## src/rtl/game_timer_pkg.sv

```systemverilog
// ============================================================================
// game_timer_pkg : shared types and constants for the game timer stage
// Rev 1.0
// ============================================================================
`default_nettype none

package game_timer_pkg;

  typedef logic [3:0] bcd_t;

  localparam bcd_t DEFAULT_CFG10S = 4'd0;
  localparam bcd_t MAX_CFG10S     = 4'd9;

  // Two-bit half-second counts indexed by speed; speed 0 behaves as speed 1.
  localparam logic [7:0] SPEED_TO_HALFSECS = {2'd3, 2'd2, 2'd1, 2'd1};

  typedef enum logic [1:0] {
    ST_IDLE    = 2'd0,
    ST_RUN     = 2'd1,
    ST_EXPIRED = 2'd2
  } cd_state_e;

  function automatic logic [1:0] halfsecs_of(input logic [1:0] speed);
    return SPEED_TO_HALFSECS[{speed, 1'b0} +: 2];
  endfunction

endpackage

`default_nettype wire

```

## src/rtl/game_timer_control_halfsec_interval.sv

```systemverilog
// ============================================================================
// halfsec_interval : one-shot interval of N half-seconds, pulses once per arm
// Rev 1.0
// ============================================================================
`default_nettype none

module halfsec_interval
  import game_timer_pkg::*;
#(
  parameter int HALF_CYCLES = 25_000_000
) (
  input  logic       clk,
  input  logic       rst,
  input  logic       enable,
  input  logic [1:0] halfsecs,
  output logic       done_pulse
);

  localparam int CNT_W = $clog2(3 * HALF_CYCLES + 1);

  logic             armed_q;
  logic             done_q;
  logic             pulse_q;
  logic [1:0]       mult_q;
  logic [CNT_W-1:0] cnt_q;

  logic [1:0]       mult_d;
  logic [CNT_W-1:0] cnt_d;
  logic [CNT_W-1:0] target_d;

  // The first enabled cycle already counts, so the pulse lands on cycle N*HALF.
  always_comb begin
    mult_d   = armed_q ? mult_q : halfsecs_of(halfsecs);
    cnt_d    = armed_q ? (cnt_q + CNT_W'(1)) : CNT_W'(1);
    target_d = CNT_W'(mult_d) * CNT_W'(HALF_CYCLES);
  end

  always_ff @(posedge clk) begin
    if (rst || !enable) begin
      armed_q <= 1'b0;
      done_q  <= 1'b0;
      pulse_q <= 1'b0;
      mult_q  <= 2'd0;
      cnt_q   <= '0;
    end else begin
      armed_q <= 1'b1;
      mult_q  <= mult_d;
      pulse_q <= 1'b0;
      if (!done_q) begin
        cnt_q <= cnt_d;
        if (cnt_d == target_d) begin
          pulse_q <= 1'b1;
          done_q  <= 1'b1;
        end
      end
    end
  end

  assign done_pulse = pulse_q;

endmodule

`default_nettype wire

```

## src/rtl/game_timer_control.sv

```systemverilog
// ============================================================================
// game_timer_control : configurable game countdown plus flash/gap interval timers
// Rev 1.0
// ============================================================================
`default_nettype none

module game_timer_control
  import game_timer_pkg::*;
#(
  parameter int CLK_HZ         = 50_000_000,
  parameter int WAIT_HALF_SECS = 1
) (
  input  logic       clk,
  input  logic       rst,
  input  logic       ReConfig,
  input  logic       incrementTime10,
  input  logic       decrementTime10,
  input  logic       timerEnable,
  input  logic [1:0] speedMultiplier,
  input  logic       timerDisplayEnable,
  input  logic       timerWaitEnable,
  output logic       timeout,
  output logic       timeoutDisplay,
  output logic       timeoutWait,
  output logic [3:0] time10s,
  output logic [3:0] time1s
);

  localparam int         SEC_CYCLES    = CLK_HZ;
  localparam int         HALF_CYCLES   = CLK_HZ / 2;
  localparam int         PRESC_W       = $clog2(SEC_CYCLES + 1);
  localparam logic [1:0] WAIT_HALFSECS = 2'(WAIT_HALF_SECS);

  cd_state_e          state_q;
  bcd_t               cfg10s_q;
  bcd_t               cfg10s_d;
  bcd_t               tens_q;
  bcd_t               ones_q;
  bcd_t               tens_dec;
  bcd_t               ones_dec;
  logic [PRESC_W-1:0] presc_q;
  logic               timeout_q;
  logic               edit_ok;

  assign edit_ok = ReConfig && !timerEnable && (incrementTime10 ^ decrementTime10);

  always_comb begin
    cfg10s_d = cfg10s_q;
    if (edit_ok) begin
      if (incrementTime10 && (cfg10s_q < MAX_CFG10S)) begin
        cfg10s_d = cfg10s_q + 4'd1;
      end else if (decrementTime10 && (cfg10s_q > 4'd0)) begin
        cfg10s_d = cfg10s_q - 4'd1;
      end
    end
  end

  always_comb begin
    ones_dec = (ones_q == 4'd0) ? 4'd9 : (ones_q - 4'd1);
    tens_dec = (ones_q == 4'd0) ? (tens_q - 4'd1) : tens_q;
  end

  // Prescaler rests at 0 in IDLE, so the first enabled cycle is count 1 of RUN.
  always_ff @(posedge clk) begin
    if (rst) begin
      state_q   <= ST_IDLE;
      cfg10s_q  <= DEFAULT_CFG10S;
      tens_q    <= DEFAULT_CFG10S;
      ones_q    <= 4'd9;
      presc_q   <= '0;
      timeout_q <= 1'b0;
    end else begin
      cfg10s_q <= cfg10s_d;
      if (!timerEnable) begin
        state_q   <= ST_IDLE;
        tens_q    <= cfg10s_d;
        ones_q    <= 4'd9;
        presc_q   <= '0;
        timeout_q <= 1'b0;
      end else begin
        case (state_q)
          ST_IDLE, ST_RUN: begin
            state_q <= ST_RUN;
            if (presc_q == PRESC_W'(SEC_CYCLES - 1)) begin
              presc_q <= '0;
              tens_q  <= tens_dec;
              ones_q  <= ones_dec;
              if ((tens_dec == 4'd0) && (ones_dec == 4'd0)) begin
                state_q   <= ST_EXPIRED;
                timeout_q <= 1'b1;
              end
            end else begin
              presc_q <= presc_q + PRESC_W'(1);
            end
          end
          ST_EXPIRED: begin
            state_q   <= ST_EXPIRED;
            timeout_q <= 1'b1;
          end
          default: begin
            state_q <= ST_IDLE;
          end
        endcase
      end
    end
  end

  assign timeout = timeout_q;
  assign time10s = tens_q;
  assign time1s  = ones_q;

  halfsec_interval #(
    .HALF_CYCLES (HALF_CYCLES)
  ) u_flash (
    .clk        (clk),
    .rst        (rst),
    .enable     (timerDisplayEnable),
    .halfsecs   (speedMultiplier),
    .done_pulse (timeoutDisplay)
  );

  halfsec_interval #(
    .HALF_CYCLES (HALF_CYCLES)
  ) u_gap (
    .clk        (clk),
    .rst        (rst),
    .enable     (timerWaitEnable),
    .halfsecs   (WAIT_HALFSECS),
    .done_pulse (timeoutWait)
  );

endmodule

`default_nettype wire

```

## config.mk

```make
export PLATFORM = asap7
export DESIGN_NAME = game_timer_control
export DESIGN_NICKNAME = d
export VERILOG_FILES = /design/src/rtl/game_timer_pkg.sv /design/src/rtl/game_timer_control_halfsec_interval.sv /design/src/rtl/game_timer_control.sv
export SDC_FILE = /design/constraint.sdc
export NUM_CORES = 1
export LEC_CHECK = 0
export BUFFER_PORTS_ARGS = -buffer_cell BUFx2_ASAP7_75t_R
export CAP_MARGIN = 0
export CORE_MARGIN = 2
export CORE_UTILIZATION = 60
export CORNER = TC
export CTS_CLUSTER_DIAMETER = 20
export DETAILED_ROUTE_END_ITERATION = 16
export GPL_ROUTABILITY_DRIVEN = 0
export GPL_TIMING_DRIVEN = 0
export HOLD_SLACK_MARGIN = 12.0
export PLACE_DENSITY = 0.79
export SLEW_MARGIN = 20
export SYNTH_ARGS = -nofsm -noshare
export SYNTH_HDL_FRONTEND = slang
export SYNTH_SLANG_ARGS = --single-unit
```

## constraint.sdc

```tcl
# times in ps, capacitances in fF
create_clock -name clk -period 510 [get_ports clk]
set_input_delay 25.5 -clock clk [delete_from_list [all_inputs] [get_ports clk]]
set_output_delay 25.5 -clock clk [all_outputs]
set_load 0.5 [all_outputs]
```

==> results of run 1 <==
[cell usage in the layout, fill, tap and decap left out, types with 2 or more instances in the layout]
cell      instances
AND2x2           38
AND3x1           47
AND4x1           15
AND5x1            7
AO21x1           24
AO221x1           2
AO22x1            7
AO32x1            4
AOI211x1          3
AOI21x1           5
BUFx2            62
BUFx3             5
BUFx4             9
BUFx4f            2
BUFx6f            5
DFFHQNx1        105
INVx1            69
INVx6             2
MAJx2             3
NAND2x1          47
NAND3x1           4
NOR2x1           44
NOR3x1            7
OA211x2          26
OA21x2           37
OA22x2            2
OA31x2            2
OA33x2            2
OAI21x1          25
OAI22x1           9
OR2x2            27
OR3x1            64
OR4x1            28
OR5x1            14
XNOR2x2          24
XOR2x2           14
[worst reg2reg max path, stage by stage (launching register included)]
cell and delay [ps]:
DFFHQNx1 67, OR5x1 49, BUFx3 28, OR3x1 43
BUFx3 36, OR3x1 36, OA211x2 39, OR5x1 46
OR5x1 57, NOR2x1 19
[through the flow]
step | instance area, um2 | total power, W | std cells | utilization, %
final | 100 | 0.000410 | 887 | 66.6
after global routing | 100 | 0.000420 | 887 | 66.6
after CTS | 100 | 0.000412 | 887 | 66.6
after detailed placement | 97.1 | 0.000286 | 860 | 64.7
after global placement | 97.1 | 0.000286 | 860 | 64.7
after floorplan | 93.1 | 0.000280 | 751 | -
[repair_timing]
action                                  CTS  global route
endpoints found under the hold margin    15             0
endpoints found under the setup margin    0             0
hold buffers                             12             0
setup buffers                             0             0
[logic make-up (layout without fill, tap and decap cells)]
logic type / count (synthesis) / count (layout)
fa+ha+maj: 3 / 3
xor+xnor: 39 / 39
simple gates: 343 / 343
buf+inv: 111 / 157
flops: 105 / 105
compound gates: 150 / 150
[power by group]
part / internal, W / switching (W)
clock: 0.0000432 / 0.0000900
combinational: 0.0000141 / 0.0000169
sequential: 0.000244 / 0.00000214
total: 0.000301 / 0.000109
[final cells by class]
class                   instances  share of cell area [%]
repair buffers                 31                    2.26
multi-input cells             535                    55.9
well taps                      90                    2.62
clock inverters                 5                    1.01
inverters                      69                    3.02
clock buffers                  10                    1.03
flip-flops and latches        105                    30.6
plain buffers                  42                    3.54
[sequential cells by signal, summed over array words and instances, names as in the netlist]
register / flops
presc_q: 26
time1s: 4
u_flash.mult_q: 2
u_gap.done_q: 1
u_flash.armed_q: 1
cfg10s_q: 4
time10s: 4
u_gap.cnt_q: 27
state_q: 2
u_gap.armed_q: 1
timeout: 1
u_gap.mult_q: 2
u_flash.done_pulse: 1
u_flash.cnt_q: 27
u_gap.done_pulse: 1
u_flash.done_q: 1
[worst max-delay path by stage]
stage	endpoint	depth (start not counted)	slack, ps	start
6_report	u_flash.done_pulse$_SDFF_PP0_	9	76	u_flash.cnt_q[2]$_SDFFE_PP0N_
5_1_grt	u_flash.done_pulse$_SDFF_PP0_	9	66	u_flash.cnt_q[2]$_SDFFE_PP0N_
4_1_cts	u_flash.done_pulse$_SDFF_PP0_	9	79	u_flash.cnt_q[2]$_SDFFE_PP0N_
3_5_place_dp	u_flash.done_pulse$_SDFF_PP0_	9	82	u_flash.cnt_q[2]$_SDFFE_PP0N_
3_3_place_gp	u_flash.done_pulse$_SDFF_PP0_	9	82	u_flash.cnt_q[0]$_SDFFE_PP0N_
2_1_floorplan	u_gap.done_pulse$_SDFF_PP0_	11	105	u_gap.cnt_q[6]$_SDFFE_PP0N_
[routing by layer]
layer	up-vias	wire length [um]	part of all wire, %
M1	2722	-	-
M2	3718	703	40
M3	453	861	49
M4	28	186	10
M6	0	1	0.056
M7	-	0	0
M5	2	21	1.2
==> metrics.md, run 1 <==
| Metric | Value |
|---|---|
| Reg area | `30.6 um2` |
| Worst setup path category | `flip-flop to flip-flop` |
| Vias/cell | `7.80` |
| Grt total ovfl | `0` |
| Fmax | `2.30 GHz` |
| CP max-delay cell | `DFFHQNx1` |
| Dpl ws | `81.6 ps` |
| Setup tns final | `0 ps` |
| Final setup fails | `0` |
| PwrDens | `4100 nW/um2` |
| Slew @ Worst Pin | `roughly 110 ps` |
| Routing usage on M4 | `2.88%` |
| Top post-synthesis cells by area | `DFFHQNx1 33%, OR3x1 6.0%, AND3x1 4.4%, NAND2x1 4.4%, NOR2x1 4.1%` |
| Inserted Clock Buffers | `9` |
| Area leader, netlist | `DFFHQNx1` |
| Period utilisation layout | `between 80% and 90%` |
| Crit end category | `flip-flop` |
| Max incr delay on CP | `67 ps` |
| Input/output buffers | `19` |
| Layout cell share with drive strength beyond 1 | `between 30% and 40%` |
| Critical path peak fanout | `10` |
| Largest net degree at the start of global routing | `19` |
| Compound-Gate Fraction of Synth Area | `18.5%` |
| Post-synth top area share | `between 30% and 40%` |
| Post-synthesis simple-gate area fraction | `between 30% and 40%` |
| DR vias | `slightly below 7,000` |
| Reg-to-Reg End | `u_flash.done_pulse$_SDFF_PP0_` |
| Main combinational cell family by area after synthesis | `simple AND/OR/NAND/NOR gates` |
| CTS root buf | `BUFx4` |
| Slew Limit Fails | `0` |
| Post-synth ARST share | `0%` |
| XOR/XNOR share of the synthesized area | `6.73%` |
| Die Y-Extent | `16.5 um` |
| Nets | `803` |
| Wire length per cell | `2.00 um` |
| Status | `finished clean` |
| Hold Crit Start | `timerDisplayEnable` |
| RR Startpoint | `u_flash.cnt_q[2]$_SDFFE_PP0N_` |
| # DRC | `0` |
| Reg clk slew, reported paths | `~33 ps` |
| Fill cells | `787` |
| Worst path most repeated cell | `OR5x1` |
| H-tree depth | `3` |
| Dpl hpwl | `1300 um` |
| Path type of the worst min-delay path | `input port to flip-flop` |
| First-pass GRT wire length | `2920 um` |
| Vias in the first global route | `6,407` |
| Skew final | `~5.3 ps` |
| Total track usage | `8.02%` |
| Post-CTS resize count | `0` |
| Row count | `45` |
| Die W | `approximately 16 um` |
| Startpoint class of the critical path | `flip-flop` |
| Worst Hold End | `u_flash.done_q$_SDFF_PP0_` |
| Max-Slew Margin vs Limit | `64.3%` |
| Clk buf depth | `2` |
| Worst VDD drop | `around 0.0017 V` |
| Pleak | `95.0 nW` |
| Cell count after synthesis | `751` |
| Multi-input gate area | `56.0 um2` |
| Post-synthesis adder-cell area fraction | `less than 1%` |
| RSZ-0062 raised after global routing | `false` |
| Worst EP required | `564 ps` |
| Area added between synthesis and finish | `7.44%` |
| CTS tree | `built` |
| Top-count cell post-synth | `DFFHQNx1` |
| FF-to-FF path depth | `9` |
| Flop2flop setup slack | `76 ps` |
| M3 Resource Use GR | `16.0%` |
| Max-Cap Viols | `0` |
| Iter 0 DRT Violations | `199` |
| TritonCTS Sinks | `105` |
| Total iterations of the first detailed-routing run | `4` |
| Synthesized flop and latch total | `roughly 110` |
| ANT cells | `0` |
| Later-pin clock latency in the skew report | `69 ps` |
| Synthesis Warnings | `1` |
| Die footprint | `271 um2` |
| Slack of the critical path | `75.7 ps` |
| Syn_nets | `761` |
| Initial core utilization | `62.0%` |
| Sequential area share after synthesis | `roughly 33%` |
| Hold path depth | `4` |
| Ys flop type | `DFFHQNx1` |
| M2 Use GR | `18.6%` |
| # IOs | `21` |
| Critical path cell sequence | `OR5x1 -> BUFx3 -> OR3x1 -> BUFx3 -> OR3x1 -> OA211x2 -> OR5x1 -> OR5x1 -> NOR2x1` |
| Most used routing layer | `M2` |
| CP top delay family | `simple AND/OR/NAND/NOR gates` |
| Synth top cells by count | `105 x DFFHQNx1, 69 x INVx1, 64 x OR3x1, 47 x AND3x1, 47 x NAND2x1` |
| CORE AREA | `150 um2` |
| DRT antenna net count | `0` |
| Worst Path Arrival | `~490 ps` |
| Min cycle time layout | `434 ps` |
| Hold slack final | `15.6 ps` |
| Synth Cell Area | `93.1 um2` |
| Final hold violation count | `0` |
| Crit path buffers/inverters | `2` |
| Syn Area/Cell | `0.124 um2` |
| Routed wire length | `1770 um` |
| Synth unique cells | `38` |
No activity file was read; power rests on OpenSTA's default activity.
==> inputs of run 2 (changes only) <==
==> constraint.sdc (replaced) <==
# times in ps, capacitances in fF
create_clock -name clk -period 430 [get_ports clk]
set_input_delay 21.5 -clock clk [delete_from_list [all_inputs] [get_ports clk]]
set_output_delay 21.5 -clock clk [all_outputs]
set_load 0.5 [all_outputs]
==> run 2 against run 1 <==
Effect of this change:
- the run now ends with setup timing unresolved
- register-to-register slack got worse by 77 ps
- power rose by 19%
- die area did not move
- clock power rose by 20%
- setup slack got worse by 77 ps
- sequential share of layout area fell by 0.65 points
- hold slack got worse by 0.38 ps
- cell count rose by 2.8%
- count of clock-buffer cells in the layout did not move
- critical endpoint unchanged
- largest cell class unchanged
==> metrics.md, run 2 (synthesis results as in run 1) <==
| Metric | Value |
|---|---|
| CP Launch Point | `u_flash.cnt_q[3]$_SDFFE_PP0N_` |
| Final setup fails | `1` |
| Final hold violation count | `0` |
| Grt total ovfl | `0` |
| Layout cell share with drive strength beyond 1 | `35.5%` |
| PwrDens | `4770 nW/um2` |
| Worst VDD drop | `0.00198 V` |
| Dpl ws | `1.62 ps` |
| Skew final | `approximately 5.3 ps` |
| CP max-delay cell | `DFFHQNx1` |
| Row count | `45` |
| Total track usage | `8.06%` |
| CTS root buf | `BUFx4` |
| ANT cells | `0` |
| Input/output buffers | `19` |
| # IOs | `21` |
| Max-Cap Viols | `0` |
| Vias/cell | `7.69` |
| Crit end category | `flip-flop` |
| Largest net degree at the start of global routing | `19` |
| Max-Slew Margin vs Limit | `about two thirds` |
| Pleak | `99.8 nW` |
| Area added between synthesis and finish | `9.83%` |
| Placed cells | `860` |
| Nets | `828` |
| M4 wire len | `199 um` |
| CP top delay family | `simple AND/OR/NAND/NOR gates` |
| Min cycle time layout | `about 430 ps` |
| Failing checks | `setup timing` |
| Iter 0 DRT Violations | `204` |
| Die footprint | `~270 um2` |
| CTS tree | `built` |
| Startpoint class of the critical path | `flip-flop` |
| M3 WL post-DR | `891 um` |
| DRT antenna net count | `0` |
| TritonCTS Sinks | `roughly 110` |
| Non-Filler Instances | `912` |
| Wire length per cell | `a little under 2 um` |
| Critical path peak fanout | `10` |
| Total iterations of the first detailed-routing run | `4` |
| Commonest non-fill, non-tap cell in the layout | `DFFHQNx1` |
| Crit path buffers/inverters | `2` |
| Inserted Clock Buffers | `9` |
| Placed inst area | `97.1 um2` |
| Top flop regs | `u_flash.cnt_q: 27 flops, u_gap.cnt_q: 27 flops, presc_q: 26 flops` |
| # DRC | `0` |
| Die Y-Extent | `16.5 um` |
| CORE AREA | `about 150 um2` |
| Worst Path Arrival | `486 ps` |
| Commonest cells after routing, fill and taps aside | `104 x DFFHQNx1, 69 x INVx1, 66 x BUFx2, 64 x OR3x1` |
| Worst path most repeated cell | `OR5x1` |
| Fmax | `2.32 GHz` |
| RR Startpoint | `u_flash.cnt_q[3]$_SDFFE_PP0N_` |
| First-pass GRT wire length | `about 3000 um` |
| Worst EP required | `485 ps` |
| Initial core utilization | `about three fifths` |
| Status | `finished with violations` |
| Finished Cell Area | `102 um2` |
| DR vias | `7,014` |
| M2 Wirelength | `701 um` |
| H-tree depth | `3` |
| Reg clk slew, reported paths | `33 ps` |
| Vias in the first global route | `6,445` |
| Slew @ Worst Pin | `113 ps` |
| Slew Limit Fails | `0` |
| Hold Crit Start | `rst` |
| Slack of the critical path | `-0.985 ps` |
| Worst setup path category | `flip-flop to flip-flop` |
| Later-pin clock latency in the skew report | `70 ps` |
| Die W | `16.5 um` |
| Clk buf depth | `2` |
| Period utilisation layout | `100%` |
| Critical path cell sequence | `OR5x1 -> BUFx3 -> OR3x1 -> BUFx4f -> OR3x1 -> OA211x2 -> OR5x1 -> OR5x1 -> NOR2x1` |
| Dpl hpwl | `1300 um` |
| Routed wire length | `1810 um` |
| Path type of the worst min-delay path | `input port to flip-flop` |
| Max incr delay on CP | `between 60 and 70 ps` |
==> run 2: changes by cell type in the layout (fill, tap and decap cells not counted) <==
cell      change
BUFx3        +20
BUFx2         +4
BUFx4f        +1
DFFHQNx1      -1
DFFHQNx2      +1
NOR2x1        -1
NOR2x2        +1
==> run 2: what timing repair did <==
action / CTS / global route
hold buffers: 15 / 1
endpoints found under the setup margin: 1 / 4
hold endpoints to repair: 16 / 2
gates resized for setup: 0 / 4
setup buffers: 3 / 19
pin swaps: 0 / 9
==> run 2: layer usage <==
layer,up-vias,part of all wire [%],global-route usage [%]
M7,-,0,0
M6,0,0,0
M5,2,0.88,1.32
M4,21,11,2.91
M3,441,49,16.2
M2,3778,39,18.6
M1,2772,-,-
==> run 2: path summary, 6_finish.rpt <==
check                                   to  slack (ps)  cells after the start
max          u_flash.done_pulse$_SDFF_PP0_          -1                      9
min reg2reg   u_gap.cnt_q[24]$_SDFFE_PP0N_          59                      1
min                 cfg10s_q[2]$_SDFF_PP0_          15                      5
max reg2reg  u_flash.done_pulse$_SDFF_PP0_          -1                      9
==> run 2: stage by stage <==
step | hold WS (ps) | utilization [%] | total power (W) | TNS (ps)
after global routing | 12.5 | 68.1 | 0.000500 | -7.05
final | 15.2 | 68.1 | 0.000488 | -0.985
after global placement | 44.5 | 64.7 | 0.000339 | 0
after detailed placement | 44.8 | 64.7 | 0.000339 | 0
after CTS | 12.1 | 66.9 | 0.000489 | 0
after floorplan | 17.2 | - | 0.000332 | 0
==> run 2: report_power, final <==
| part | internal, W | switching [W] |
|---|---|---|
| clock network | 0.0000512 | 0.000107 |
| logic | 0.0000173 | 0.0000204 |
| registers | 0.000289 | 0.00000240 |
==> run 2: cell type report <==
cell class | count | area (um2)
multi-input combinational | 535 | 56.0
fill | 780 | 48.0
sequential | 105 | 30.6
timing repair buffer | 57 | 4.48
buffer | 41 | 3.48
inverter | 69 | 3.02
tap | 90 | 2.62
clock buffer | 10 | 1.04
clock inverter | 5 | 1.01
==> run 2: worst register-to-register path, delay by kind of cell, from the launching register on <==
family | cells | stage delay [ps]
compound gates | 1 | 39
simple gates | 6 | 252
buf+inv | 2 | 61
flops | 1 | 65
